`src/rtl/vram_arbiter_pkg.sv`:
```
// Shared framebuffer geometry, clear-FSM state encodings and arbiter grant type
// for the vram arbiter slice.
package vram_arbiter_pkg;

    localparam int FB_W        = 128;
    localparam int FB_H        = 96;
    localparam int VRAM_DEPTH  = FB_W * FB_H;
    localparam int VRAM_ADDR_W = 14;
    localparam int RGB_W       = 3;

    typedef logic [RGB_W-1:0] rgb_t;

    localparam logic [0:0] ST_IDLE  = 1'b0;
    localparam logic [0:0] ST_CLEAR = 1'b1;

    typedef enum logic [1:0] {
        GNT_NONE,
        GNT_READ,
        GNT_CLEAR,
        GNT_WRITE
    } gnt_e;

    function automatic logic addr_in_range(input int unsigned addr, input int unsigned depth);
        return addr < depth;
    endfunction

endpackage

```
`src/rtl/vram_arbiter_clear_seq.sv`:
```
// Clear-screen sequencer: walks the whole framebuffer once per start, issuing a
// write in every cycle the arbiter reports the vram slot as free.
module vram_clear_seq
    import vram_arbiter_pkg::*;
#(
    parameter int ADDR_W   = VRAM_ADDR_W,
    parameter int FB_DEPTH = VRAM_DEPTH
) (
    input  logic              clk,
    input  logic              reset,
    input  logic              start_i,
    input  rgb_t              rgb_i,
    input  logic              slot_free_i,
    output logic              busy_o,
    output logic              done_o,
    output logic              wr_o,
    output logic [ADDR_W-1:0] addr_o,
    output rgb_t              rgb_o
);

    localparam logic [ADDR_W-1:0] LAST_ADDR = ADDR_W'(FB_DEPTH - 1);

    logic [0:0]        state_q, state_d;
    logic [ADDR_W-1:0] cnt_q, cnt_d;
    rgb_t              rgb_q, rgb_d;
    logic              done_q, done_d;
    logic              wr;

    always_comb begin
        state_d = state_q;
        cnt_d   = cnt_q;
        rgb_d   = rgb_q;
        done_d  = 1'b0;
        wr      = 1'b0;
        case (state_q)
            ST_IDLE: begin
                if (start_i) begin
                    state_d = ST_CLEAR;
                    cnt_d   = '0;
                    rgb_d   = rgb_i;
                end
            end
            ST_CLEAR: begin
                if (slot_free_i) begin
                    wr = 1'b1;
                    // Terminal compare on the last valid word keeps the counter from wrapping.
                    if (cnt_q == LAST_ADDR) begin
                        state_d = ST_IDLE;
                        done_d  = 1'b1;
                    end else begin
                        cnt_d = cnt_q + ADDR_W'(1);
                    end
                end
            end
            default: state_d = ST_IDLE;
        endcase
    end

    always_ff @(posedge clk or posedge reset) begin
        if (reset) begin
            state_q <= ST_IDLE;
            cnt_q   <= '0;
            rgb_q   <= '0;
            done_q  <= 1'b0;
        end else begin
            state_q <= state_d;
            cnt_q   <= cnt_d;
            rgb_q   <= rgb_d;
            done_q  <= done_d;
        end
    end

    assign busy_o = (state_q == ST_CLEAR);
    assign done_o = done_q;
    assign wr_o   = wr;
    assign addr_o = cnt_q;
    assign rgb_o  = rgb_q;

endmodule

```
`src/rtl/vram_arbiter.sv`:
```
// Single-port vram arbiter: scanout reads beat the clear engine, which beats the
// pixel writer. Every vram port signal comes straight from a register.
module vram_arbiter
    import vram_arbiter_pkg::*;
#(
    parameter int ADDR_W   = VRAM_ADDR_W,
    parameter int FB_DEPTH = VRAM_DEPTH
) (
    input  logic              clk,
    input  logic              reset,
    input  logic              rd_req,
    input  logic [ADDR_W-1:0] rd_addr,
    output logic              rd_valid,
    output logic [2:0]        rd_rgb,
    input  logic              wr_req,
    input  logic [ADDR_W-1:0] wr_addr,
    input  logic [2:0]        wr_rgb,
    output logic              wr_ack,
    output logic              wr_err,
    input  logic              clr_start,
    input  logic [2:0]        clr_rgb,
    output logic              clr_busy,
    output logic              clr_done,
    output logic [ADDR_W-1:0] ADDRA,
    output logic              DIA_R,
    output logic              DIA_G,
    output logic              DIA_B,
    output logic              WEA,
    output logic              ENA,
    output logic              SSRA,
    input  logic              DOA_R,
    input  logic              DOA_G,
    input  logic              DOA_B
);

    logic              clr_wr;
    logic [ADDR_W-1:0] clr_addr;
    rgb_t              clr_fill;
    logic              wr_in_range;
    gnt_e              gnt;

    logic [ADDR_W-1:0] addra_q, addra_d;
    rgb_t              dia_q, dia_d;
    logic              wea_q, wea_d;
    logic              ena_q, ena_d;
    logic              wr_ack_q, wr_ack_d;
    logic              wr_err_q, wr_err_d;
    logic              rd_vld_p0_q, rd_vld_p1_q, rd_vld_p2_q;
    rgb_t              rd_rgb_q;

    vram_clear_seq #(
        .ADDR_W   (ADDR_W),
        .FB_DEPTH (FB_DEPTH)
    ) u_clear_seq (
        .clk         (clk),
        .reset       (reset),
        .start_i     (clr_start),
        .rgb_i       (clr_rgb),
        .slot_free_i (!rd_req),
        .busy_o      (clr_busy),
        .done_o      (clr_done),
        .wr_o        (clr_wr),
        .addr_o      (clr_addr),
        .rgb_o       (clr_fill)
    );

    assign wr_in_range = addr_in_range(32'(wr_addr), FB_DEPTH);

    // The writer also yields to a clr_start arriving in IDLE, and skips the cycle
    // right after its own ack so a held request is not accepted twice.
    always_comb begin
        gnt = GNT_NONE;
        if (rd_req) begin
            gnt = GNT_READ;
        end else if (clr_wr) begin
            gnt = GNT_CLEAR;
        end else if (wr_req && !clr_busy && !clr_start && !wr_ack_q) begin
            gnt = GNT_WRITE;
        end
    end

    always_comb begin
        addra_d  = addra_q;
        dia_d    = dia_q;
        wea_d    = 1'b0;
        ena_d    = 1'b0;
        wr_ack_d = 1'b0;
        wr_err_d = 1'b0;
        case (gnt)
            GNT_READ: begin
                addra_d = rd_addr;
                ena_d   = 1'b1;
            end
            GNT_CLEAR: begin
                addra_d = clr_addr;
                dia_d   = clr_fill;
                wea_d   = 1'b1;
                ena_d   = 1'b1;
            end
            GNT_WRITE: begin
                wr_ack_d = 1'b1;
                wr_err_d = !wr_in_range;
                if (wr_in_range) begin
                    addra_d = wr_addr;
                    dia_d   = wr_rgb;
                    wea_d   = 1'b1;
                    ena_d   = 1'b1;
                end
            end
            default: ;
        endcase
    end

    always_ff @(posedge clk or posedge reset) begin
        if (reset) begin
            addra_q     <= '0;
            dia_q       <= '0;
            wea_q       <= 1'b0;
            ena_q       <= 1'b0;
            wr_ack_q    <= 1'b0;
            wr_err_q    <= 1'b0;
            rd_vld_p0_q <= 1'b0;
            rd_vld_p1_q <= 1'b0;
            rd_vld_p2_q <= 1'b0;
            rd_rgb_q    <= '0;
        end else begin
            // p0: port driven
            addra_q     <= addra_d;
            dia_q       <= dia_d;
            wea_q       <= wea_d;
            ena_q       <= ena_d;
            wr_ack_q    <= wr_ack_d;
            wr_err_q    <= wr_err_d;
            rd_vld_p0_q <= (gnt == GNT_READ);
            // p1: vram has sampled the address
            rd_vld_p1_q <= rd_vld_p0_q;
            // p2: read data captured from DOA
            rd_vld_p2_q <= rd_vld_p1_q;
            if (rd_vld_p1_q) begin
                rd_rgb_q <= {DOA_R, DOA_G, DOA_B};
            end
        end
    end

    assign ADDRA    = addra_q;
    assign DIA_R    = dia_q[2];
    assign DIA_G    = dia_q[1];
    assign DIA_B    = dia_q[0];
    assign WEA      = wea_q;
    assign ENA      = ena_q;
    assign SSRA     = 1'b0;
    assign wr_ack   = wr_ack_q;
    assign wr_err   = wr_err_q;
    assign rd_valid = rd_vld_p2_q;
    assign rd_rgb   = rd_rgb_q;

endmodule

```
`config.mk`:
```
export PLATFORM = asap7
export DESIGN_NAME = vram_arbiter
export DESIGN_NICKNAME = d
export VERILOG_FILES = /design/src/rtl/vram_arbiter_pkg.sv /design/src/rtl/vram_arbiter_clear_seq.sv /design/src/rtl/vram_arbiter.sv
export SDC_FILE = /design/constraint.sdc
export NUM_CORES = 1
export LEC_CHECK = 0
export ABC_AREA = 0
export BUFFER_PORTS_ARGS = -buffer_cell BUFx2_ASAP7_75t_R
export CAP_MARGIN = 20
export CORE_AREA = 1 1 12.7 12.9
export CORNER = TC
export CTS_BUF_LIST = BUFx8_ASAP7_75t_R BUFx16f_ASAP7_75t_R
export DETAILED_ROUTE_END_ITERATION = 10
export DIE_AREA = 0 0 13.7 13.9
export HOLD_SLACK_MARGIN = 12.0
export PLACE_DENSITY_LB_ADDON = 0.05
export SKIP_CTS_REPAIR_TIMING = 1
export SLEW_MARGIN = 20
export SYNTH_ARGS = -nofsm -noshare
export SYNTH_HDL_FRONTEND = slang
export SYNTH_HIERARCHICAL = 1
export SYNTH_MINIMUM_KEEP_SIZE = 0
export SYNTH_SLANG_ARGS = --single-unit
```
`constraint.sdc`:
```
# times in ps, capacitances in fF
create_clock -name clk -period 400 [get_ports clk]
set_input_delay 60 -clock clk [delete_from_list [all_inputs] [get_ports clk]]
set_output_delay 60 -clock clk [all_outputs]
set_load 1 [all_outputs]
```
==> impl_metrics.tcl, run 1 <==
set metrics [dict create \
    dieWidth_um 13.7 \
    numCtsBuffers 5 \
    rr_startpoint "u_clear_seq/addr_o[0]" \
    fin_util_pct 36.5 \
    antenna_left 0 \
    required_ps 434 \
    nets 432 \
    p_clk_share_pct 32.7 \
    wl_per_cell_um 2.07 \
    insertion_delay_ps 50 \
    max-cap-violations 0 \
    ys_seq_area_share_pct 43.8 \
    p_switching_w 0.0000958 \
    io_buffers 68 \
    grt_pass1_wl_um 1490 \
    root_buffer "BUFx8" \
    skew_ps 2.62 \
    power_frac_comb_pct 25.1 \
    hold_viol_final 0 \
    coreArea_sq_um 135 \
    worst_pin_slew_ps 165 \
    cts_htree_levels 2 \
    syn_inst 279 \
    endpoint_kind "flip-flop" \
    area_growth_pct 24.1 \
    drt-total-wl_um 988 \
    switching_share_pct 31.2 \
    vias 3005 \
    cts.sinks 46 \
    die_h_um 13.9 \
    peakVddDrop_v 0.00212 \
    status "finished, final reports clean" \
    route.detailed.drc 0 \
    die_area_sq_um 190 \
    syn_avg_cell_area_sq_um 0.143 \
    rsz0062_at_grt "false" \
    insertedDiodeCount 0 \
    cts_tree "built" \
    m4WireLength_um 51 \
    drv_slew 0 \
    cts.clk_slew.worst_paths_ps 18 \
    crit_fanout 8 \
    grt_util_all_layers_pct 6.40 \
    gr-total-overflow 0 \
    grt_pass1_vias 2767 \
    syn_area_sq_um 39.8 \
    rows 43 \
    critPathKind "flip-flop to flip-flop" \
    fmax_mhz 3110 \
    finalSetupViolCount 0 \
    m3_length_um 485 \
    grt_use_m4_pct 2.22 \
    dpl.hpwl_um 748 \
    yosysUniqueCellTypes 35 \
    viasPerCell 6.30 \
    m2_length_um 401 \
    cellPowerDensity_nw_per_um2 6210 \
    grt_max_degree 28 \
    period_needed_ps 321 \
    start_util_pct 29.4 \
    pwr-share-seq_pct 42.2 \
    cts.path.max_buffers 2 \
    p_int_w 0.000211 \
    hold_path.class "primary input to async pin" \
    gr-max-usage-layer "M2" \
    crit_start "u_clear_seq/addr_o[0]" \
    arrival_ps 356 \
    n_fill_cell 722 \
    m3_usage_pct 12.6 \
    grtUsagem2_pct 13.9 \
    slew_headroom_pct 48.5 \
    fin_setup_tns_ps 0 \
    io_pins 70 \
    layout-drive-gt1-share_pct 34.3 \
    power.leakage_nw 33.6 \
    crit_path_start_kind "flip-flop" \
    yosys_warnings 33 \
    post-route-period-util_pct 80.3 \
    dr.first_iter.drc_count 96 \
    gp_congestion 0.530 \
    synth-seq-cells 46 \
    first_pass_iters 4 \
]
==> routing by layer <==
layer	vias to the layer above	share of wire [%]
M1	1132	-
M2	1672	41
M3	148	49
M4	53	5.2
M5	0	5.0
M6	0	0
M7	-	0
==> sequential cells by signal, summed over array words and instances, names as in the netlist <==
name / cells
ADDRA: 14
ENA: 1
WEA: 1
dia_q: 3
rd_rgb: 3
rd_valid: 1
rd_vld_p0_q: 1
rd_vld_p1_q: 1
u_clear_seq/addr_o: 14
u_clear_seq/busy_o: 1
u_clear_seq/done_o: 1
u_clear_seq/rgb_o: 3
wr_ack: 1
wr_err: 1
==> kinds of logic after synthesis <==
| logic type | share of synthesized area (%) |
|---|---|
| flops | 43.8 |
| simple gates | 19.5 |
| compound gates | 24.4 |
| xor+xnor | 0.440 |
| other cells | 0.330 |
| buf+inv | 11.5 |
==> area by class of cell <==
class	instances	area, sq um	share of cell area [%]
Tie cell	47	2.06	4.16
Clock buffer	6	1.05	2.13
Sequential cell	46	17.4	35.3
Inverter	58	2.62	5.31
Clock inverter	2	0.146	0.295
Multi-Input combinational cell	154	17.6	35.7
Timing Repair Buffer	78	5.93	12.0
Tap cell	86	2.51	5.08
==> Yosys cell counts (all sizes together) <==
cell       number  area, sq um
AND3           18         1.57
BUF            18         1.97
AND4            2        0.219
AO32           16         1.87
OA31           17         3.72
AOI211          1        0.175
TIEHI           2       0.0875
OR3            20         1.75
OR2             4        0.437
DFFASRHQN      46         17.4
XNOR2           1        0.175
NOR2           10        0.875
AND2           12         1.05
OR4             9        0.919
AOI21           3        0.350
NAND2           4        0.408
AO21           10        0.875
AOI22           1        0.146
NOR3            1        0.160
OA22            1        0.146
TIELO           1       0.0437
OA21           10         1.02
OAI21           6        0.700
AND5            1        0.117
INV            58         2.62
OR5             2        0.233
AO221           5        0.729
==> power by group through the flow <==
stage | combinational [W] | clock (W) | sequential [W]
3_5_place_dp | 0.0000767 | 0 | 0.000132
4_1_cts | 0.0000770 | 0.000104 | 0.000130
5_1_grt | 0.0000818 | 0.000108 | 0.000130
2_1_floorplan | 0.0000568 | 0 | 0.000131
3_3_place_gp | 0.0000767 | 0 | 0.000132
6_report | 0.0000771 | 0.000100 | 0.000129
==> worst max-delay path, stage by stage, from the launching register on <==
cell and delay [ps]:
DFFASRHQNx1 75, OR3x1 58, OR4x1 50, BUFx3 29
OA22x2 43, AO21x1 34, NAND2x2 14
==> placed cells by master, fill, tap and decap left out, types with 2 or more instances in the layout <==
| master | netlist | layout |
|---|---|---|
| OR2x2 | 3 | 3 |
| AND2x2 | 12 | 12 |
| OR3x1 | 20 | 20 |
| AOI21x1 | 3 | 3 |
| BUFx2 | 9 | 69 |
| AO32x1 | 16 | 16 |
| NAND2x1 | 3 | 3 |
| BUFx3 | 2 | 7 |
| INVx3 | 0 | 2 |
| OA31x2 | 17 | 17 |
| BUFx6f | 6 | 2 |
| OR4x1 | 9 | 9 |
| OA21x2 | 10 | 10 |
| NOR2x1 | 10 | 10 |
| TIEHIx1 | 2 | 46 |
| OAI21x1 | 6 | 6 |
| BUFx8 | 0 | 6 |
| AO221x1 | 5 | 5 |
| OR5x1 | 2 | 2 |
| INVx1 | 56 | 56 |
| AO21x1 | 10 | 10 |
| DFFASRHQNx1 | 46 | 46 |
| AND3x1 | 18 | 18 |
==> worst paths after layout <==
check | cells past startpoint | slack (ps) | to
worst max-delay path | 6 | 79 | u_clear_seq/addr_o[2]
worst min-delay path | 2 | 15 | ADDRA[6]
worst max register to register | 6 | 79 | u_clear_seq/addr_o[2]
worst min register to register | 1 | 46 | rd_vld_p1_q
max in group asynchronous | 2 | 319 | u_clear_seq/busy_o
min in group clk | 2 | 28 | rd_rgb[0]
==> metrics by stage <==
step | setup WS [ps] | power, W | std cells | hold WS [ps] | instance area, sq um
floorplan | 39.0 | 0.000188 | 323 | 46.6 | 41.7
global placement | 77.7 | 0.000209 | 466 | 47.1 | 47.8
detailed placement | 76.7 | 0.000209 | 466 | 47.2 | 47.8
CTS | 78.1 | 0.000310 | 474 | 13.3 | 49.0
global route | 69.8 | 0.000320 | 477 | 12.0 | 49.4
finish | 78.6 | 0.000307 | 477 | 15.2 | 49.4
(Power assumes the default switching activity.)
==> run 2, diff against run 1 <==
- clock period: 400 -> 305 ps (I/O delays scaled with it)
==> run 2 against run 1 <==
Via count up 1.4%; global-route usage about the same; critical path depth up 1; core utilization increased by 1.4 points; clock power rose by 33%; highest routed layer unchanged; final cell count increased by 4.2%; sequential share of layout area fell by 1.3 points; first-iteration DRC count is 45% higher; die area stayed put; maximum frequency is 9.3% higher; largest power group unchanged; worst setup slack worse by 68 ps; worst hold slack improved by 1.9 ps; critical endpoint is now ADDRA[3].
==> impl_metrics.tcl, run 2 (synthesis gave the netlist of run 1 again) <==
set metrics [dict create \
    status "finished, final reports clean" \
    insertedDiodeCount 0 \
    finalSetupViolCount 0 \
    post-route-period-util_pct 96.4 \
    grt_pass1_vias 2899 \
    final_common_cell "BUFx2" \
    viasPerCell 6.13 \
    insertion_delay_ps 50 \
    io_pins 70 \
    cts_htree_levels 2 \
    die_h_um 13.9 \
    numCtsBuffers 5 \
    nets 452 \
    fin_setup_tns_ps 0 \
    peakVddDrop_v 0.00309 \
    drv_slew 0 \
    period_needed_ps 294 \
    cts.path.max_buffers 2 \
    die_area_sq_um 190 \
    cellPowerDensity_nw_per_um2 8050 \
    dpl.hpwl_um 751 \
    fmax_mhz 3400 \
    wl_per_cell_um 1.95 \
    critPathKind "flip-flop to flip-flop" \
    max-cap-violations 0 \
    io_buffers 68 \
    cts.clk_slew.worst_paths_ps 18 \
    cts_tree "built" \
    cpMaxStageDelayCell "DFFASRHQNx1" \
    endpoint_kind "flip-flop" \
    start_util_pct 29.4 \
    coreArea_sq_um 135 \
    path_cells "INVx5, AND2x4, OR2x6, OR5x1, INVx6, AO32x1, OA31x2" \
    first_pass_iters 4 \
    final_cell_mix "BUFx2 (71), INVx1 (55), DFFASRHQNx1 (46), TIEHIx1 (46), BUFx3 (26)" \
    skew_ps 3.29 \
    drt-total-wl_um 970 \
    area_growth_pct 28.9 \
    rows 43 \
    crit_family "simple AND/OR/NAND/NOR gates" \
    layout-drive-gt1-share_pct 37.7 \
    grt_pass1_wl_um 1510 \
    cts.sinks 46 \
    gp_congestion 0.537 \
    cp_num_buf_inv 2 \
    slowest_delay_ps 73 \
    slew_headroom_pct 48.2 \
    vias 3047 \
    worst_pin_slew_ps 166 \
    crit_path_start_kind "flip-flop" \
    grt_util_all_layers_pct 6.41 \
    arrival_ps 327 \
    hold_viol_final 0 \
    dr.first_iter.drc_count 139 \
    crit_fanout 22 \
    hold_path.class "primary input to flip-flop" \
    layout_setup_ws_ps 11.0 \
    gr-total-overflow 0 \
    rsz0062_at_grt "false" \
    dieWidth_um 13.7 \
    root_buffer "BUFx8" \
    antenna_left 0 \
    route.detailed.drc 0 \
    power.leakage_nw 37.2 \
    dp_slack_ps 16.1 \
    grt_max_degree 28 \
    required_ps 338 \
]
run 2: cell types whose count changed in the layout (fill, tap and decap cells not counted):
cell    previous run  this run
INVx1             56        55
BUFx3              7        26
BUFx6f             2         1
AND2x2            12         9
BUFx2             69        71
INVx5              0         1
AND2x4             0         3
run 2: layout make-up:
class | instances | area, sq um
fillers | 690 | 84.1
well taps | 86 | 2.51
flip-flops and latches | 46 | 17.4
tie cells | 47 | 2.06
clock inverters | 2 | 0.146
multi-input cells | 154 | 17.8
inverters | 58 | 2.68
clock buffers | 6 | 1.05
repair buffers | 98 | 7.60
run 2: layer usage:
layer,vias up,wire (um),GRT usage [%]
M1,1173,-,-
M2,1671,391,14.0
M3,154,470,12.7
M4,49,58,2.03
M5,0,50,2.67
M6,0,0,0
M7,-,0,0
run 2: where the power goes:
group          switching (W)  total, W  leakage [nW]  internal [W]
clock network      0.0000636  0.000133          1.59     0.0000696
registers         0.00000850  0.000167          7.91      0.000158
logic              0.0000566  0.000113          27.7     0.0000566
run 2: final timing paths:
path	start	endpoint	slack (ps)	depth (start not counted)
worst max-delay path	u_clear_seq/busy_o	ADDRA[3]	11	7
worst min-delay path	DOA_R	rd_rgb[2]	17	2
worst max register to register	u_clear_seq/busy_o	ADDRA[3]	11	7
worst min register to register	rd_vld_p0_q	rd_vld_p1_q	47	1
max in group asynchronous	reset	u_clear_seq/addr_o[8]	239	2
min in group asynchronous	reset	ADDRA[2]	26	3
run 2: through the flow:
step,utilization (%),cells,hold WS (ps),total power (W),instance area (sq um)
4_1_cts,37.7,494,0.0390,0.000418,51.1
2_1_floorplan,-,323,35.4,0.000247,42.1
6_report,37.9,497,17.1,0.000413,51.3
3_5_place_dp,36.8,486,46.9,0.000284,49.9
5_1_grt,37.9,497,15.2,0.000431,51.3
3_3_place_gp,36.8,486,47.1,0.000283,49.9
